This run uses the IHP SG13G2 PDK with a modified .lib file. The gates' delay, capacitance and power values were changed, so the results differ from those of the original IHP SG13G2. The other PDK files (.lef, .gds, wire RC) are unchanged.

$ cat config.mk
export PLATFORM = ihp-sg13g2
export DESIGN_NAME = seven_seg_scanner
export DESIGN_NICKNAME = d
export VERILOG_FILES = /design/src/rtl/seven_seg_scanner.sv
export SDC_FILE = /design/constraint.sdc
export NUM_CORES = 1
export LEC_CHECK = 0
export BUFFER_PORTS_ARGS = -buffer_cell sg13g2_buf_2
export CORE_MARGIN = 22
export CORE_UTILIZATION = 58
export DETAILED_ROUTE_END_ITERATION = 10
export LIB_FILES = /design/modified/sg13g2_stdcell_typ_1p20V_25C.lib
export PLACE_DENSITY = 0.8
export SYNTH_ARGS = -nofsm -noshare
export SYNTH_HDL_FRONTEND = slang
export SYNTH_SLANG_ARGS = --single-unit
$ cat constraint.sdc
create_clock -name clk -period 1.31 [get_ports clk]
set_input_delay 0.0655 -clock clk [delete_from_list [all_inputs] [get_ports clk]]
set_output_delay 0.0655 -clock clk [all_outputs]
set_load 0.02 [all_outputs]
$ cat src/rtl/seven_seg_scanner.sv
// Time-multiplexed N-digit seven-segment driver: hex decode, blanking, decimal points,
// leading-zero suppression, PWM brightness and frame-synchronous capture of display inputs.
module seven_seg_scanner #(
  parameter int NUM_DIGITS  = 4,
  parameter int REFRESH_DIV = 100000,
  parameter int BRIGHT_W    = 4
) (
  input  logic                            clk,
  input  logic                            rst,
  input  logic                            en,
  input  logic [4*NUM_DIGITS-1:0]         value,
  input  logic [NUM_DIGITS-1:0]           dp_in,
  input  logic [NUM_DIGITS-1:0]           blank,
  input  logic                            lz_suppress,
  input  logic [BRIGHT_W-1:0]             brightness,
  output logic [6:0]                      seg,
  output logic                            dp_n,
  output logic [NUM_DIGITS-1:0]           anode,
  output logic [$clog2(NUM_DIGITS)-1:0]   digit_idx,
  output logic                            frame_tick
);

  localparam int PW = $clog2(REFRESH_DIV);
  localparam int IW = $clog2(NUM_DIGITS);

  logic [PW-1:0]           presc;
  logic [BRIGHT_W-1:0]     pwm_cnt;
  logic [4*NUM_DIGITS-1:0] sh_val;
  logic [NUM_DIGITS-1:0]   sh_dp;
  logic [NUM_DIGITS-1:0]   sh_blank;
  logic                    load_pending;

  logic                    slot_end;
  logic                    frame_end;
  logic                    lit;
  logic [3:0]              nib;
  logic [NUM_DIGITS-1:0]   lz_dark;

  // Segment pattern returned with seg[0]=a .. seg[6]=g, active-low.
  function automatic logic [6:0] decode(input logic [3:0] n);
    logic [6:0] abcdefg;
    logic [6:0] r;
    case (n)
      4'h0: abcdefg = 7'b0000001;
      4'h1: abcdefg = 7'b1001111;
      4'h2: abcdefg = 7'b0010010;
      4'h3: abcdefg = 7'b0000110;
      4'h4: abcdefg = 7'b1001100;
      4'h5: abcdefg = 7'b0100100;
      4'h6: abcdefg = 7'b0100000;
      4'h7: abcdefg = 7'b0001111;
      4'h8: abcdefg = 7'b0000000;
      4'h9: abcdefg = 7'b0000100;
      4'hA: abcdefg = 7'b0001000;
      4'hB: abcdefg = 7'b1100000;
      4'hC: abcdefg = 7'b0110001;
      4'hD: abcdefg = 7'b1000010;
      4'hE: abcdefg = 7'b0110000;
      default: abcdefg = 7'b0111000;
    endcase
    for (int unsigned b = 0; b < 7; b++) r[b] = abcdefg[6-b];
    return r;
  endfunction

  always_comb begin
    logic zero_run;
    zero_run  = 1'b1;
    lz_dark   = '0;
    slot_end  = (presc == PW'(REFRESH_DIV - 1));
    frame_end = slot_end && (digit_idx == IW'(NUM_DIGITS - 1));
    nib       = sh_val[4*digit_idx +: 4];
    // Walk from the most significant digit down; a digit is suppressed while every nibble
    // from it upward is zero. Digit 0 always shows.
    for (int unsigned k = 0; k < NUM_DIGITS; k++) begin
      zero_run = zero_run && (sh_val[4*(NUM_DIGITS-1-k) +: 4] == 4'h0);
      lz_dark[NUM_DIGITS-1-k] = lz_suppress && zero_run && (k != NUM_DIGITS - 1);
    end
    lit = en && !load_pending && !sh_blank[digit_idx] && !lz_dark[digit_idx]
          && (pwm_cnt <= brightness);
  end

  always_ff @(posedge clk) begin
    if (rst) begin
      presc        <= '0;
      digit_idx    <= '0;
      pwm_cnt      <= '0;
      sh_val       <= '0;
      sh_dp        <= '0;
      sh_blank     <= '0;
      load_pending <= 1'b1;
      anode        <= '1;
      seg          <= '1;
      dp_n         <= 1'b1;
      frame_tick   <= 1'b0;
    end else begin
      pwm_cnt      <= pwm_cnt + 1'b1;
      load_pending <= 1'b0;
      frame_tick   <= en && frame_end;

      if (!en) begin
        presc     <= '0;
        digit_idx <= '0;
      end else if (slot_end) begin
        presc     <= '0;
        digit_idx <= frame_end ? '0 : digit_idx + 1'b1;
      end else begin
        presc <= presc + 1'b1;
      end

      if (!en || frame_end || load_pending) begin
        sh_val   <= value;
        sh_dp    <= dp_in;
        sh_blank <= blank;
      end

      if (lit) begin
        anode <= ~(NUM_DIGITS'(1) << digit_idx);
        seg   <= decode(nib);
        dp_n  <= ~sh_dp[digit_idx];
      end else begin
        anode <= '1;
        seg   <= '1;
        dp_n  <= 1'b1;
      end
    end
  end

endmodule

$ cat ihp-sg13g2_excerpts/config.mk
# Some lines of ihp-sg13g2/config.mk
# A value set with ?= is a default, which the design's own settings replace.
export DONT_USE_CELLS += \
sg13g2_lgcp_1 \
sg13g2_sighold \
sg13g2_slgcp_1 \
sg13g2_dfrbp_2
export CORE_MARGIN ?= 17.5
export PLACE_DENSITY ?= 0.65
export MIN_ROUTING_LAYER    ?= Metal2
export MAX_ROUTING_LAYER    ?= Metal5
$ cat ihp-sg13g2_excerpts/tech.lef
# Some lines of ihp-sg13g2/lef/sg13g2_tech.lef
LAYER Metal1
  TYPE ROUTING ;
  DIRECTION HORIZONTAL ;
  PITCH 0.42 ;
  WIDTH 0.16 ;
END Metal1
LAYER Metal2
  TYPE ROUTING ;
  DIRECTION VERTICAL ;
  PITCH 0.48 ;
  WIDTH 0.20 ;
END Metal2
LAYER Metal3
  TYPE ROUTING ;
  DIRECTION HORIZONTAL ;
  PITCH 0.42 ;
  WIDTH 0.20 ;
END Metal3
LAYER Metal4
  TYPE ROUTING ;
  DIRECTION VERTICAL ;
  PITCH 0.48 ;
  WIDTH 0.20 ;
END Metal4
LAYER Metal5
  TYPE ROUTING ;
  DIRECTION HORIZONTAL ;
  PITCH 0.42 ;
  WIDTH 0.20 ;
END Metal5
# Some lines of ihp-sg13g2/lef/sg13g2_stdcell.lef
SITE CoreSite
  CLASS CORE ;
  SIZE 0.48 BY 3.78 ;
END CoreSite
$ cat ihp-sg13g2_excerpts/setRC.tcl
# Some lines of ihp-sg13g2/setRC.tcl
# Resistance in kohm and capacitance in pF, per um of wire. Final timing uses extracted values instead.
set_layer_rc -layer Metal2 -resistance 2.53519E-03 -capacitance 1.69121E-04
set_layer_rc -layer Metal3 -resistance 1.54329E-03 -capacitance 1.82832E-04
set_layer_rc -layer Metal4 -resistance 6.31424E-04 -capacitance 1.66454E-04
set_layer_rc -layer Metal5 -resistance 6.84051E-04 -capacitance 8.57431E-05
set_wire_rc -signal -resistance 2.07259E-03 -capacitance 1.73072E-04
set_wire_rc -clock -resistance 2.48603E-03 -capacitance 1.44812E-04
$ cat ihp-sg13g2_excerpts/modified/cells.lib
/* modified .lib (not the original values) */
/* Excerpt of the modified library that the flow read. Cells: for some kinds of gate, the type with
   the most total area after synthesis. It also covers part of the worst setup path after layout.
   Delay tables are given for some arcs of that path, cut to the rows and columns near its slews and
   loads. Of an arc's conditions, only those that set its delay on the path are kept. Further tables
   are examples, with their first few index points only. Other cells, attributes and tables are
   omitted. */
/* /design/modified/sg13g2_stdcell_typ_1p20V_25C.lib (modified) */
library (sg13g2_stdcell_typ_1p20V_25C) {
  delay_model : table_lookup;
  capacitive_load_unit (1,pf);
  leakage_power_unit : "1pW";
  time_unit : "1ns";
  voltage_unit : "1V";
  nom_voltage : 1.2;
  power_lut_template (POWER_7x7ds1) {
    variable_1 : input_transition_time;
    variable_2 : total_output_net_capacitance;
  }
  lu_table_template (TIMING_DELAY_7x7ds1) {
    variable_1 : input_net_transition;
    variable_2 : total_output_net_capacitance;
  }
  power_lut_template (passive_POWER_7x1ds1) {
    variable_1 : input_transition_time;
  }
  cell (sg13g2_a221oi_1) {
    area : 14.5152;
    cell_leakage_power : 143.649;
    pin (Y) {
      direction : "output";
      function : "!((A1*A2)+(B1*B2)+C1)";
      max_capacitance : 0.3;
      timing () {
        related_pin : "A2";
        timing_sense : negative_unate;
        timing_type : combinational;
        when : "(A1 * B1 * !B2 * !C1)";
        cell_rise (TIMING_DELAY_7x7ds1) {
          index_1 ("0.0186, 0.0966, 0.174");
          index_2 ("0.001, 0.0234, 0.039");
          values ( \
            "0.104386, 0.280086, 0.400848", \
            "0.131021, 0.307827, 0.428771", \
            "0.149116, 0.328435, 0.449573" \
          );
        }
      }
    }
    pin (A1) {
      direction : "input";
      capacitance : 0.0025809;
    }
    pin (A2) {
      direction : "input";
      capacitance : 0.00261215;
    }
    pin (B1) {
      direction : "input";
      capacitance : 0.00254434;
    }
    pin (B2) {
      direction : "input";
      capacitance : 0.00262791;
    }
    pin (C1) {
      direction : "input";
      capacitance : 0.00248463;
    }
  }
  cell (sg13g2_and2_1) {
    area : 9.072;
    cell_leakage_power : 188.526;
    pin (X) {
      direction : "output";
      function : "(A*B)";
      max_capacitance : 0.3;
    }
    pin (A) {
      direction : "input";
      capacitance : 0.00233916;
    }
    pin (B) {
      direction : "input";
      capacitance : 0.00233323;
    }
  }
  cell (sg13g2_and3_1) {
    area : 12.7008;
    pin (X) {
      direction : "output";
      function : "(A*B*C)";
      max_capacitance : 0.3;
      timing () {
        related_pin : "A";
        timing_sense : positive_unate;
        timing_type : combinational;
        cell_rise (TIMING_DELAY_7x7ds1) {
          index_1 ("0.174, 0.3294");
          index_2 ("0.001, 0.0234");
          values ( \
            "0.131813, 0.202477", \
            "0.162393, 0.235165" \
          );
        }
      }
    }
    pin (A) {
      direction : "input";
      capacitance : 0.00233286;
    }
    pin (B) {
      direction : "input";
      capacitance : 0.00231326;
    }
    pin (C) {
      direction : "input";
      capacitance : 0.00232068;
    }
  }
  cell (sg13g2_buf_2) {
    area : 9.072;
    pin (X) {
      direction : "output";
      function : "A";
      max_capacitance : 0.6;
      timing () {
        related_pin : "A";
        timing_sense : positive_unate;
        timing_type : combinational;
        cell_rise (TIMING_DELAY_7x7ds1) {
          index_1 ("0.0186, 0.0966");
          index_2 ("0.001, 0.0468, 0.078");
          values ( \
            "0.0588717, 0.132512, 0.178465", \
            "0.0981838, 0.172959, 0.218862" \
          );
        }
      }
    }
    pin (A) {
      direction : "input";
      capacitance : 0.00269784;
    }
  }
  cell (sg13g2_buf_8) {
    area : 23.5872;
    cell_leakage_power : 450.249;
    pin (X) {
      direction : "output";
      function : "A";
      max_capacitance : 2.4;
    }
    pin (A) {
      direction : "input";
      capacitance : 0.00882275;
    }
  }
  cell (sg13g2_dfrbpq_1) {
    area : 48.9888;
    cell_leakage_power : 474.78;
    pin (Q) {
      direction : "output";
      function : "IQ";
      max_capacitance : 0.3;
      timing () {
        related_pin : "CLK";
        timing_sense : non_unate;
        timing_type : rising_edge;
        cell_rise (TIMING_DELAY_7x7ds1) {
          index_1 ("0.0186, 0.0966, 0.174");
          index_2 ("0.039, 0.0648");
          values ( \
            "0.280764, 0.356947", \
            "0.321322, 0.397125", \
            "0.348391, 0.424182" \
          );
        }
      }
    }
    pin (CLK) {
      direction : "input";
      capacitance : 0.00304665;
      internal_power () {
        rise_power (passive_POWER_7x1ds1) {
          index_1 ("0.0186, 0.0966");
          values ( \
            "0.0111573, 0.0107671" \
          );
        }
      }
    }
    pin (D) {
      direction : "input";
      capacitance : 0.00156158;
    }
    pin (RESET_B) {
      direction : "input";
      capacitance : 0.00559533;
    }
    ff (IQ,IQN) {
      clear : "RESET_B'";
      clocked_on : "CLK";
      next_state : "D";
    }
  }
  cell (sg13g2_inv_1) {
    area : 5.4432;
    cell_leakage_power : 74.9738;
    pin (Y) {
      direction : "output";
      function : "!(A)";
      max_capacitance : 0.3;
      timing () {
        related_pin : "A";
        timing_sense : negative_unate;
        timing_type : combinational;
        cell_rise (TIMING_DELAY_7x7ds1) {
          index_1 ("0.0186, 0.0966");
          index_2 ("0.001, 0.0234");
          values ( \
            "0.0156292, 0.0645216", \
            "0.0302734, 0.096808" \
          );
        }
      }
    }
    pin (A) {
      direction : "input";
      capacitance : 0.0030395;
    }
  }
  cell (sg13g2_mux2_1) {
    area : 18.144;
    cell_leakage_power : 204.461;
    pin (X) {
      direction : "output";
      function : "(!S*A0)+(S*A1)";
      max_capacitance : 0.3;
      timing () {
        related_pin : "S";
        timing_sense : negative_unate;
        timing_type : combinational;
        when : "(A0 * !A1)";
        cell_fall (TIMING_DELAY_7x7ds1) {
          index_1 ("0.174, 0.3294, 0.6408");
          index_2 ("0.001, 0.0234");
          values ( \
            "0.173939, 0.233238", \
            "0.201404, 0.260787", \
            "0.241575, 0.30098" \
          );
        }
      }
      internal_power () {
        related_pin : "S";
        rise_power (POWER_7x7ds1) {
          index_1 ("0.0186, 0.0966");
          index_2 ("0.001, 0.0234, 0.039");
          values ( \
            "0.00635374, 0.00662016, 0.00663941", \
            "0.0062898, 0.00654271, 0.00658359" \
          );
        }
      }
    }
    pin (A0) {
      direction : "input";
      capacitance : 0.00272494;
    }
    pin (A1) {
      direction : "input";
      capacitance : 0.00282692;
    }
    pin (S) {
      direction : "input";
      capacitance : 0.0049493;
    }
  }
  cell (sg13g2_nand3_1) {
    area : 9.072;
    cell_leakage_power : 63.6449;
    pin (Y) {
      direction : "output";
      function : "!(A*B*C)";
      max_capacitance : 0.3;
    }
    pin (A) {
      direction : "input";
      capacitance : 0.0024766;
    }
    pin (B) {
      direction : "input";
      capacitance : 0.00258816;
    }
    pin (C) {
      direction : "input";
      capacitance : 0.00256209;
    }
  }
  cell (sg13g2_nand4_1) {
    area : 10.8864;
    pin (Y) {
      direction : "output";
      function : "!(A*B*C*D)";
      max_capacitance : 0.3;
      timing () {
        related_pin : "B";
        timing_sense : negative_unate;
        timing_type : combinational;
        cell_fall (TIMING_DELAY_7x7ds1) {
          index_1 ("0.0186, 0.0966");
          index_2 ("0.001, 0.0234, 0.039");
          values ( \
            "0.0569786, 0.199358, 0.297226", \
            "0.0776836, 0.22498, 0.323327" \
          );
        }
      }
    }
    pin (A) {
      direction : "input";
      capacitance : 0.00246909;
    }
    pin (B) {
      direction : "input";
      capacitance : 0.00258889;
    }
    pin (C) {
      direction : "input";
      capacitance : 0.002605;
    }
    pin (D) {
      direction : "input";
      capacitance : 0.00257943;
    }
  }
  cell (sg13g2_nor2b_1) {
    area : 9.072;
    cell_leakage_power : 110.719;
    pin (Y) {
      direction : "output";
      function : "!(A+!B_N)";
      max_capacitance : 0.3;
      timing () {
        related_pin : "A";
        timing_sense : negative_unate;
        timing_type : combinational;
        cell_rise (TIMING_DELAY_7x7ds1) {
          index_1 ("0.0186, 0.0966");
          index_2 ("0.001, 0.0234");
          values ( \
            "0.0434461, 0.206748", \
            "0.0716525, 0.250133" \
          );
        }
      }
      internal_power () {
        related_pin : "B_N";
        rise_power (POWER_7x7ds1) {
          index_1 ("0.0186, 0.0966, 0.174");
          index_2 ("0.001, 0.0234, 0.039");
          values ( \
            "0.00240121, 0.00249326, 0.00248669", \
            "0.00234638, 0.0024642, 0.00251576", \
            "0.00232803, 0.00243625, 0.00244" \
          );
        }
      }
    }
    pin (A) {
      direction : "input";
      capacitance : 0.00286501;
    }
    pin (B_N) {
      direction : "input";
      capacitance : 0.00222061;
    }
  }
  cell (sg13g2_o21ai_1) {
    area : 9.072;
    cell_leakage_power : 131.706;
    pin (Y) {
      direction : "output";
      function : "!((A1+A2)*B1)";
      max_capacitance : 0.3;
      timing () {
        related_pin : "A1";
        timing_sense : negative_unate;
        timing_type : combinational;
        cell_rise (TIMING_DELAY_7x7ds1) {
          index_1 ("0.0186, 0.0966");
          index_2 ("0.001, 0.0234");
          values ( \
            "0.0487943, 0.163248", \
            "0.0696043, 0.186903" \
          );
        }
      }
    }
    pin (A1) {
      direction : "input";
      capacitance : 0.00377614;
    }
    pin (A2) {
      direction : "input";
      capacitance : 0.00374147;
    }
    pin (B1) {
      direction : "input";
      capacitance : 0.00359479;
    }
  }
  cell (sg13g2_or4_1) {
    area : 14.5152;
    cell_leakage_power : 152.654;
    pin (X) {
      direction : "output";
      function : "(A+B+C+D)";
      max_capacitance : 0.3;
      timing () {
        related_pin : "A";
        timing_sense : positive_unate;
        timing_type : combinational;
        cell_rise (TIMING_DELAY_7x7ds1) {
          index_1 ("0.0186, 0.0966, 0.174");
          index_2 ("0.001, 0.0234, 0.039");
          values ( \
            "0.051338, 0.104265, 0.137846", \
            "0.0840788, 0.13689, 0.170482", \
            "0.106703, 0.160453, 0.193922" \
          );
        }
      }
    }
    pin (A) {
      direction : "input";
      capacitance : 0.00230319;
    }
    pin (B) {
      direction : "input";
      capacitance : 0.00222246;
    }
    pin (C) {
      direction : "input";
      capacitance : 0.00219331;
    }
    pin (D) {
      direction : "input";
      capacitance : 0.00212024;
    }
  }
  cell (sg13g2_tiehi) {
    area : 7.2576;
    cell_leakage_power : 38.3236;
    pin (L_HI) {
      direction : "output";
      function : "1";
    }
  }
  cell (sg13g2_xor2_1) {
    area : 14.5152;
    cell_leakage_power : 201.451;
    pin (X) {
      direction : "output";
      function : "(A^B)";
      max_capacitance : 0.3;
      timing () {
        related_pin : "A";
        timing_sense : non_unate;
        timing_type : combinational;
        cell_rise (TIMING_DELAY_7x7ds1) {
          index_1 ("0.0186, 0.0966, 0.174");
          index_2 ("0.001, 0.0234, 0.039");
          values ( \
            "0.0458064, 0.14872, 0.219206", \
            "0.0681249, 0.174538, 0.245253", \
            "0.081783, 0.196271, 0.267578" \
          );
        }
      }
    }
    pin (A) {
      direction : "input";
      capacitance : 0.00540055;
    }
    pin (B) {
      direction : "input";
      capacitance : 0.00482747;
    }
  }
}
Results with the modified .lib:
# Word level (Yosys, flattened, before mapping)
# Memories as Yosys holds them, arrays and structs flattened. A register that Yosys moved wholly into a read port is not among the register bits.
# Index checks and enable logic that the tools add are counted.
[word_totals]
register_bits = 54
memories = 1
output_inout_bits = 15
input_bits = 32
mem_bits_ro = 112
word_cells = 55
[classes]
addsub = 3
n_mux = 8
shift = 2
eq_ne = 2
n_reduce_logical = 23
bitwise = 4
order_cmp = 2
[mem_list]
columns = ["memory", "depth", "word_bits", "rd", "rd_ports_with_merged_regs", "wr", "line", "rtl"]
rows = [
  ["(no name shown)", 16, 7, 1, 1, 0, "43", "case (n)"],
]
[op_table]
columns = ["operator", "count"]
rows = [
  ["$add A17 B1 Y17 const B", 1],
  ["$eq A17 B17 Y1 const B", 1],
  ["$shiftx A16 B5 Y4", 1],
  ["$logic_not A4 Y1", 3],
  ["$logic_and A1 B1 Y1", 11],
  ["$bmux W1 S2", 3],
  ["$add A4 B1 Y4 const B", 1],
  ["$le A4 B4 Y1", 1],
  ["$logic_not A1 Y1", 4],
  ["$mux W1", 4],
  ["$not A4 Y4", 1],
  ["$reduce_or A2 Y1", 2],
  ["$shl A1 B2 Y4 const A", 1],
  ["$lt A2 B3 Y1 const B", 1],
  ["$not A1 Y1", 3],
  ["$reduce_or A3 Y1", 1],
  ["$add A2 B1 Y2 const B", 1],
  ["$eq A2 B2 Y1 const B", 1],
  ["$logic_or A1 B1 Y1", 2],
  ["$mux W2", 1],
]

# Longest topological paths before layout
[logic_depth]
ltp_word = 11
depth_mapped = 8
depth_no_buf = 5

# Least setup slack after synthesis
# No wires, ideal clock.
[synth_path]
path_kind = "register to register"
startpoint = "register digit_idx[0]"
endpoint = "register seg[3]"
setup_ps = 136
period_less_slack_ps = 1170
path_stages_with_launch = 9
n_path_buf = 3
required_ps = 1174
arrival_ps = 1034
slack_ps = 140
cell_sequence = "dfrbpq_1 > buf_8 > buf_4 > nand3b_1 > nand4_1 > a221oi_1 > and3_1 > buf_2 > nand4_1"
[synth_between]
elab_chain_cells = 8
word_cells_on_any_way = 12
classes_between = "shift (1); mux (4); bitwise (1); reduce/logical (6)"
[synth_rtl]
columns = ["item", "line", "rtl"]
rows = [
  ["start: declaration", "19", "output logic [$clog2(NUM_DIGITS)-1:0] digit_idx,"],
  ["start signal: assignment", "105", "digit_idx <= frame_end ? '0 : digit_idx + 1'b1;"],
  ["$bmux W1 S2", "78", "lit = en && !load_pending && !sh_blank[digit_idx] && !lz_dark[digit_idx]"],
  ["$mux W1 (implied by the code)", "78", ""],
  ["$logic_not A1 Y1", "78", ""],
  ["$logic_and A1 B1 Y1 (2 in a row)", "78", ""],
  ["$logic_and A1 B1 Y1", "79", "&& (pwm_cnt <= brightness);"],
  ["$not A1 Y1 (no source line)", "--", ""],
  ["$reduce_or A2 Y1 (no source line)", "--", ""],
  ["end: declaration", "16", "output logic [6:0] seg,"],
]
# Several ways; a longest one is shown, not always the timed one. The select of a mux whose other input is x is not followed.
# A chain may end at the register's enable or synchronous reset.

# Worst setup path after layout
# Ends and elaborated chain as after synthesis.

# Cells and area after synthesis, for the excerpt's cell types
[synth_cell_usage]
columns = ["cell_type", "count", "total_area_um2"]
rows = [
  ["dfrbpq_1", 61, 2988.3],
  ["nor2b_1", 54, 489.9],
  ["mux2_1", 22, 399.2],
  ["buf_8", 8, 188.7],
  ["xor2_1", 13, 188.7],
  ["nand3_1", 16, 145.2],
  ["and2_1", 8, 72.6],
  ["nand4_1", 6, 65.3],
  ["a221oi_1", 3, 43.5],
  ["or4_1", 3, 43.5],
  ["and3_1", 3, 38.1],
  ["inv_1", 7, 38.1],
  ["o21ai_1", 4, 36.3],
  ["buf_2", 1, 9.1],
  ["tiehi", 1, 7.3],
  ["other types (19)", 99, 1106.7],
  ["total", 309, 5860.4],
]

# Slew, load and delay along the final worst setup path
# Loads are pin plus wire capacitance. Wire resistance can move a delay away from a plain table lookup.
[layout_launch]
path_kind = "register to register"
launch_clock_arrival_ns = 0.3516
[layout_path_arcs]
columns = ["cell_type", "pins", "edges", "wire_delay_in_ns", "in_slew_ns", "fanout", "load_cap_pF", "arc_delay_ns", "t_out_ns"]
rows = [
  ["dfrbpq_1", "CLK to Q", "rise to rise", 0.0000, 0.0332, 6, 0.0393, 0.2889, 0.6404],
  ["mux2_1", "S to X", "rise to fall", 0.0004, 0.1742, 1, 0.0035, 0.1806, 0.8214],
  ["a221oi_1", "A2 to Y", "fall to rise", 0.0000, 0.0327, 3, 0.0166, 0.2320, 1.0535],
  ["and3_1", "A to X", "rise to rise", 0.0003, 0.2334, 3, 0.0150, 0.1881, 1.2419],
  ["buf_2", "A to X", "rise to rise", 0.0002, 0.0732, 8, 0.0332, 0.1384, 1.3805],
  ["nand4_1", "B to Y", "rise to fall", 0.0006, 0.0813, 1, 0.0023, 0.0819, 1.4630],
]
[layout_path_end]
arrival_ns = 1.4630
required_ns = 1.5289
slack_ns = 0.0659

Results with the modified .lib:
==> implementation parameters <==
Parameter                              Value

Timing
  Max-slew headroom at the worst pin    0.907
  Final slew viol count    0
  Pins over their fanout limit    1
  Fmax achieved    0.804 GHz
  Worst Setup Slack, final    65.9 ps
  Setup Viol. Count Final    0
  Fin Hold WS    43.0 ps
  Worst Clk Skew    4.66 ps
  Number of endpoints with negative hold slack in the final report    0
  Slew @ Worst Pin    233 ps
  Total Negative Setup Slacks    0 ps
  Final clock period utilization by the worst path    0.950
  Min Clock Period, post-route    1240 ps

Place
  IO Port Bufs    46
  DP Worst Slack    21.7 ps
  Weighted congestion at the end of routability-driven global placement    0.515
  Placed Instance Area    6630 um2
  Post-detailed-placement half-perimeter wirelength    7.31 mm
  Cells after DPL    421

Routing
  Top Metal Used    Metal5
  WL per Instance    21.3 um
  DR vias    2455
  Iteration-0 DRC count of the detailed router    147
  Final ANT Viol Nets    0
  Metal3 wire length    4.00 mm
  DRC errors left    0
  Vias per inst    5.23
  Metal2 layer wirelength in the final routing    5.83 mm
  Metal4 wire len    162 um
  Total wirelength of the detailed-routed design    9.99 mm
  Number of search-and-repair iterations in the first detailed-routing pass    4

Logic synthesis
  Synthesized area per cell    19.0 um2
  Leading cell types by total area after synthesis    sg13g2_dfrbpq_1 51%, sg13g2_nor2b_1 8.4%, sg13g2_mux2_1 6.8%, sg13g2_nor2_1 4.3%, sg13g2_mux4_1 3.3%
  Share of the synthesized area in the top cell type    0.510
  Synthesized instance count    309
  Combined area of all synthesized cells    5860 um2
  Number of distinct library cell variants in the gate-level netlist after synthesis    34
  Yosys top cell by area    sg13g2_dfrbpq_1
  Flip-flop cell with the highest count after synthesis    sg13g2_dfrbpq_1
  Flop and latch count out of synthesis    61
  Yosys warnings    1
  Sequential element share of the synthesized area    0.510

Floorplanning
  Area enclosed by the die boundary    20900 um2
  I/O pin total    47
  Die extent in y    145 um
  DIE WIDTH    145 um
  Tapcells inserted    0
  Initial core utilization    0.594
  Std-Cell Rows    26
  Floorplan core area    9860 um2

GRT
  Number of global-route vias before repair    2468
  Total global routing overflow    0
  GRT Total Usage    0.0679
  Largest net degree at the start of global routing    17
  Wire length of the first global-routing pass    15.8 mm
  Initial antenna violation count    0

Min path
  Worst hold start    brightness[3]
  Hold Crit Class    in2reg

Clocking
  Buffer levels on the longest clock path    2
  CTS H-tree lvls    4
  Clock latency on the worst-skew pair    350 ps
  Number of clock buffers inserted by TritonCTS    17
  Master cell of the clock root buffer    sg13g2_buf_4
  Clock Pin Slew Worst Setup and Hold Paths    30 ps
  TritonCTS clock tree    built
  TritonCTS sink count    61

Critical path
  Depth of the worst register-to-register path    5
  Endpoint of the lowest-slack register-to-register path    seg[3]$_SDFF_PP1_
  Worst setup path startpoint    digit_idx[0]$_SDFFE_PP0P_
  Critical R2R Launch    digit_idx[0]$_SDFFE_PP0P_
  Critical path fanouts, max    8
  WS Path Type    reg2reg
  Required time of the worst setup path    1530 ps
  Arrival time of data at the critical path endpoint    1460 ps
  Timing endpoint of the critical path    seg[3]$_SDFF_PP1_
  Kind of start point of the critical path    register
  Crit. End Element    register
  Setup slack of the most critical reg-to-reg path    70 ps

Pwr
  Clock network fraction of total power    0.275
  Worst voltage drop across the vdd grid    10300 uV
  Areal power density over the cells    526 nW/um2
  Switching part of the total power    0.175
  Combinational fraction of design power    0.066
  Lkg Pwr    146 nW
  Switching power of the nets    0.688 mW
  Total power of the final layout    3.94 mW
  Cell Int Power    3.25 mW
  Sequential power share    0.660

Layout
  Multi-input gate area    2560 um2
  Total inserted antenna cells    0
  Layout cell share with drive strength beyond 1    0.164
  Area of all placed cells without fillers    7500 um2
  Commonest cells after routing, fill and taps aside    61 x sg13g2_tiehi, 60 x sg13g2_dfrbpq_1, 54 x sg13g2_nor2b_1, 48 x sg13g2_buf_2, 35 x sg13g2_nor2_1
  Register Area    2990 um2
  Post-layout net count    500
  Final core area utilization    0.760
  Most common library cell in the layout ignoring fill and taps    sg13g2_tiehi
  Layout overhead on the synthesized area    27.9%
  Non-filler instance count after layout    469
  Number of fill cells    424

Run status
  Result of the run    complete, but fails checks
  Violations in the final reports    fanout limit

Job
  Max-cap violation count    0
worst max-delay path, stage by stage, from the launching register on:
cell	delay [ps]
sg13g2_dfrbpq_1	290
sg13g2_mux2_1	180
sg13g2_a221oi_1	230
sg13g2_and3_1	190
sg13g2_buf_2	140
sg13g2_nand4_1	80
routing by layer:
metal,vias to the layer above,track usage
Metal1,1352,-
Metal2,1060,0.184
Metal3,41,0.0985
Metal4,2,0
Metal5,-,0
cell families after synthesis:
kind of cell | synth area share
buffers and inverters | 0.0526
DFF | 0.510
muxes | 0.114
and+or+nand+nor | 0.243
xor gates and xnor gates | 0.0520
other | 0.00124
AOI/OAI and AO/OA | 0.0266
synth_stat cells, types with 2 or more instances:
| master | instances |
|---|---|
| sg13g2_nand4_1 | 6 |
| sg13g2_nand3b_1 | 3 |
| sg13g2_or4_1 | 3 |
| sg13g2_inv_1 | 7 |
| sg13g2_buf_8 | 8 |
| sg13g2_nor2_1 | 35 |
| sg13g2_and3_1 | 3 |
| sg13g2_buf_4 | 3 |
| sg13g2_xor2_1 | 13 |
| sg13g2_o21ai_1 | 4 |
| sg13g2_nand3_1 | 16 |
| sg13g2_and4_1 | 2 |
| sg13g2_xnor2_1 | 8 |
| sg13g2_nand2b_1 | 7 |
| sg13g2_mux2_1 | 22 |
| sg13g2_and2_1 | 8 |
| sg13g2_a22oi_1 | 2 |
| sg13g2_nor2b_1 | 54 |
| sg13g2_mux2_2 | 4 |
| sg13g2_nand2_1 | 16 |
| sg13g2_mux4_1 | 5 |
| sg13g2_nor3_1 | 3 |
| sg13g2_dfrbpq_1 | 61 |
| sg13g2_a221oi_1 | 3 |
| sg13g2_buf_1 | 2 |
| sg13g2_a21oi_1 | 3 |
worst min-delay path by stage:
stage | end | slack [ps] | depth (start not counted)
floorplan | load_pending$_DFF_P_ | 100 | 0
global placement | digit_idx[1]$_SDFFE_PP0P_ | 270 | 3
detailed placement | digit_idx[1]$_SDFFE_PP0P_ | 270 | 3
CTS | anode[0]$_SDFF_PP1_ | 30 | 5
global route | anode[0]$_SDFF_PP1_ | 40 | 5
finish | anode[0]$_SDFF_PP1_ | 40 | 5
repair_timing:
action	in CTS	in global routing
setup endpoints to repair	0	27
hold buffers	26	0
setup buffers	0	2
gates resized for setup	0	3
endpoints found under the hold margin	30	0
registers in the layout (all words and copies together), names as in the netlist:
| name | cells |
|---|---|
| dp_n | 1 |
| digit_idx | 2 |
| frame_tick | 1 |
| load_pending | 1 |
| sh_dp | 4 |
| presc | 17 |
| sh_blank | 4 |
| seg | 7 |
| sh_val | 16 |
| anode | 4 |
| pwm_cnt | 4 |
final cells by class:
class | instances | share of cell area
inverter | 7 | 0.00508
multi-input combinational | 225 | 0.341
tie | 61 | 0.0591
timing repair buffer | 95 | 0.141
clock inverter | 3 | 0.00218
sequential | 61 | 0.399
clock buffer | 17 | 0.0523
power by group through the flow:
stage	combinational, mW	sequential (mW)	clock, mW
5_1_grt	0.287	2.60	1.18
3_5_place_dp	0.220	2.62	0
3_3_place_gp	0.213	2.62	0
6_report	0.259	2.60	1.08
2_1_floorplan	0.168	2.62	0
4_1_cts	0.252	2.60	1.11
(Power assumes the default switching activity.)
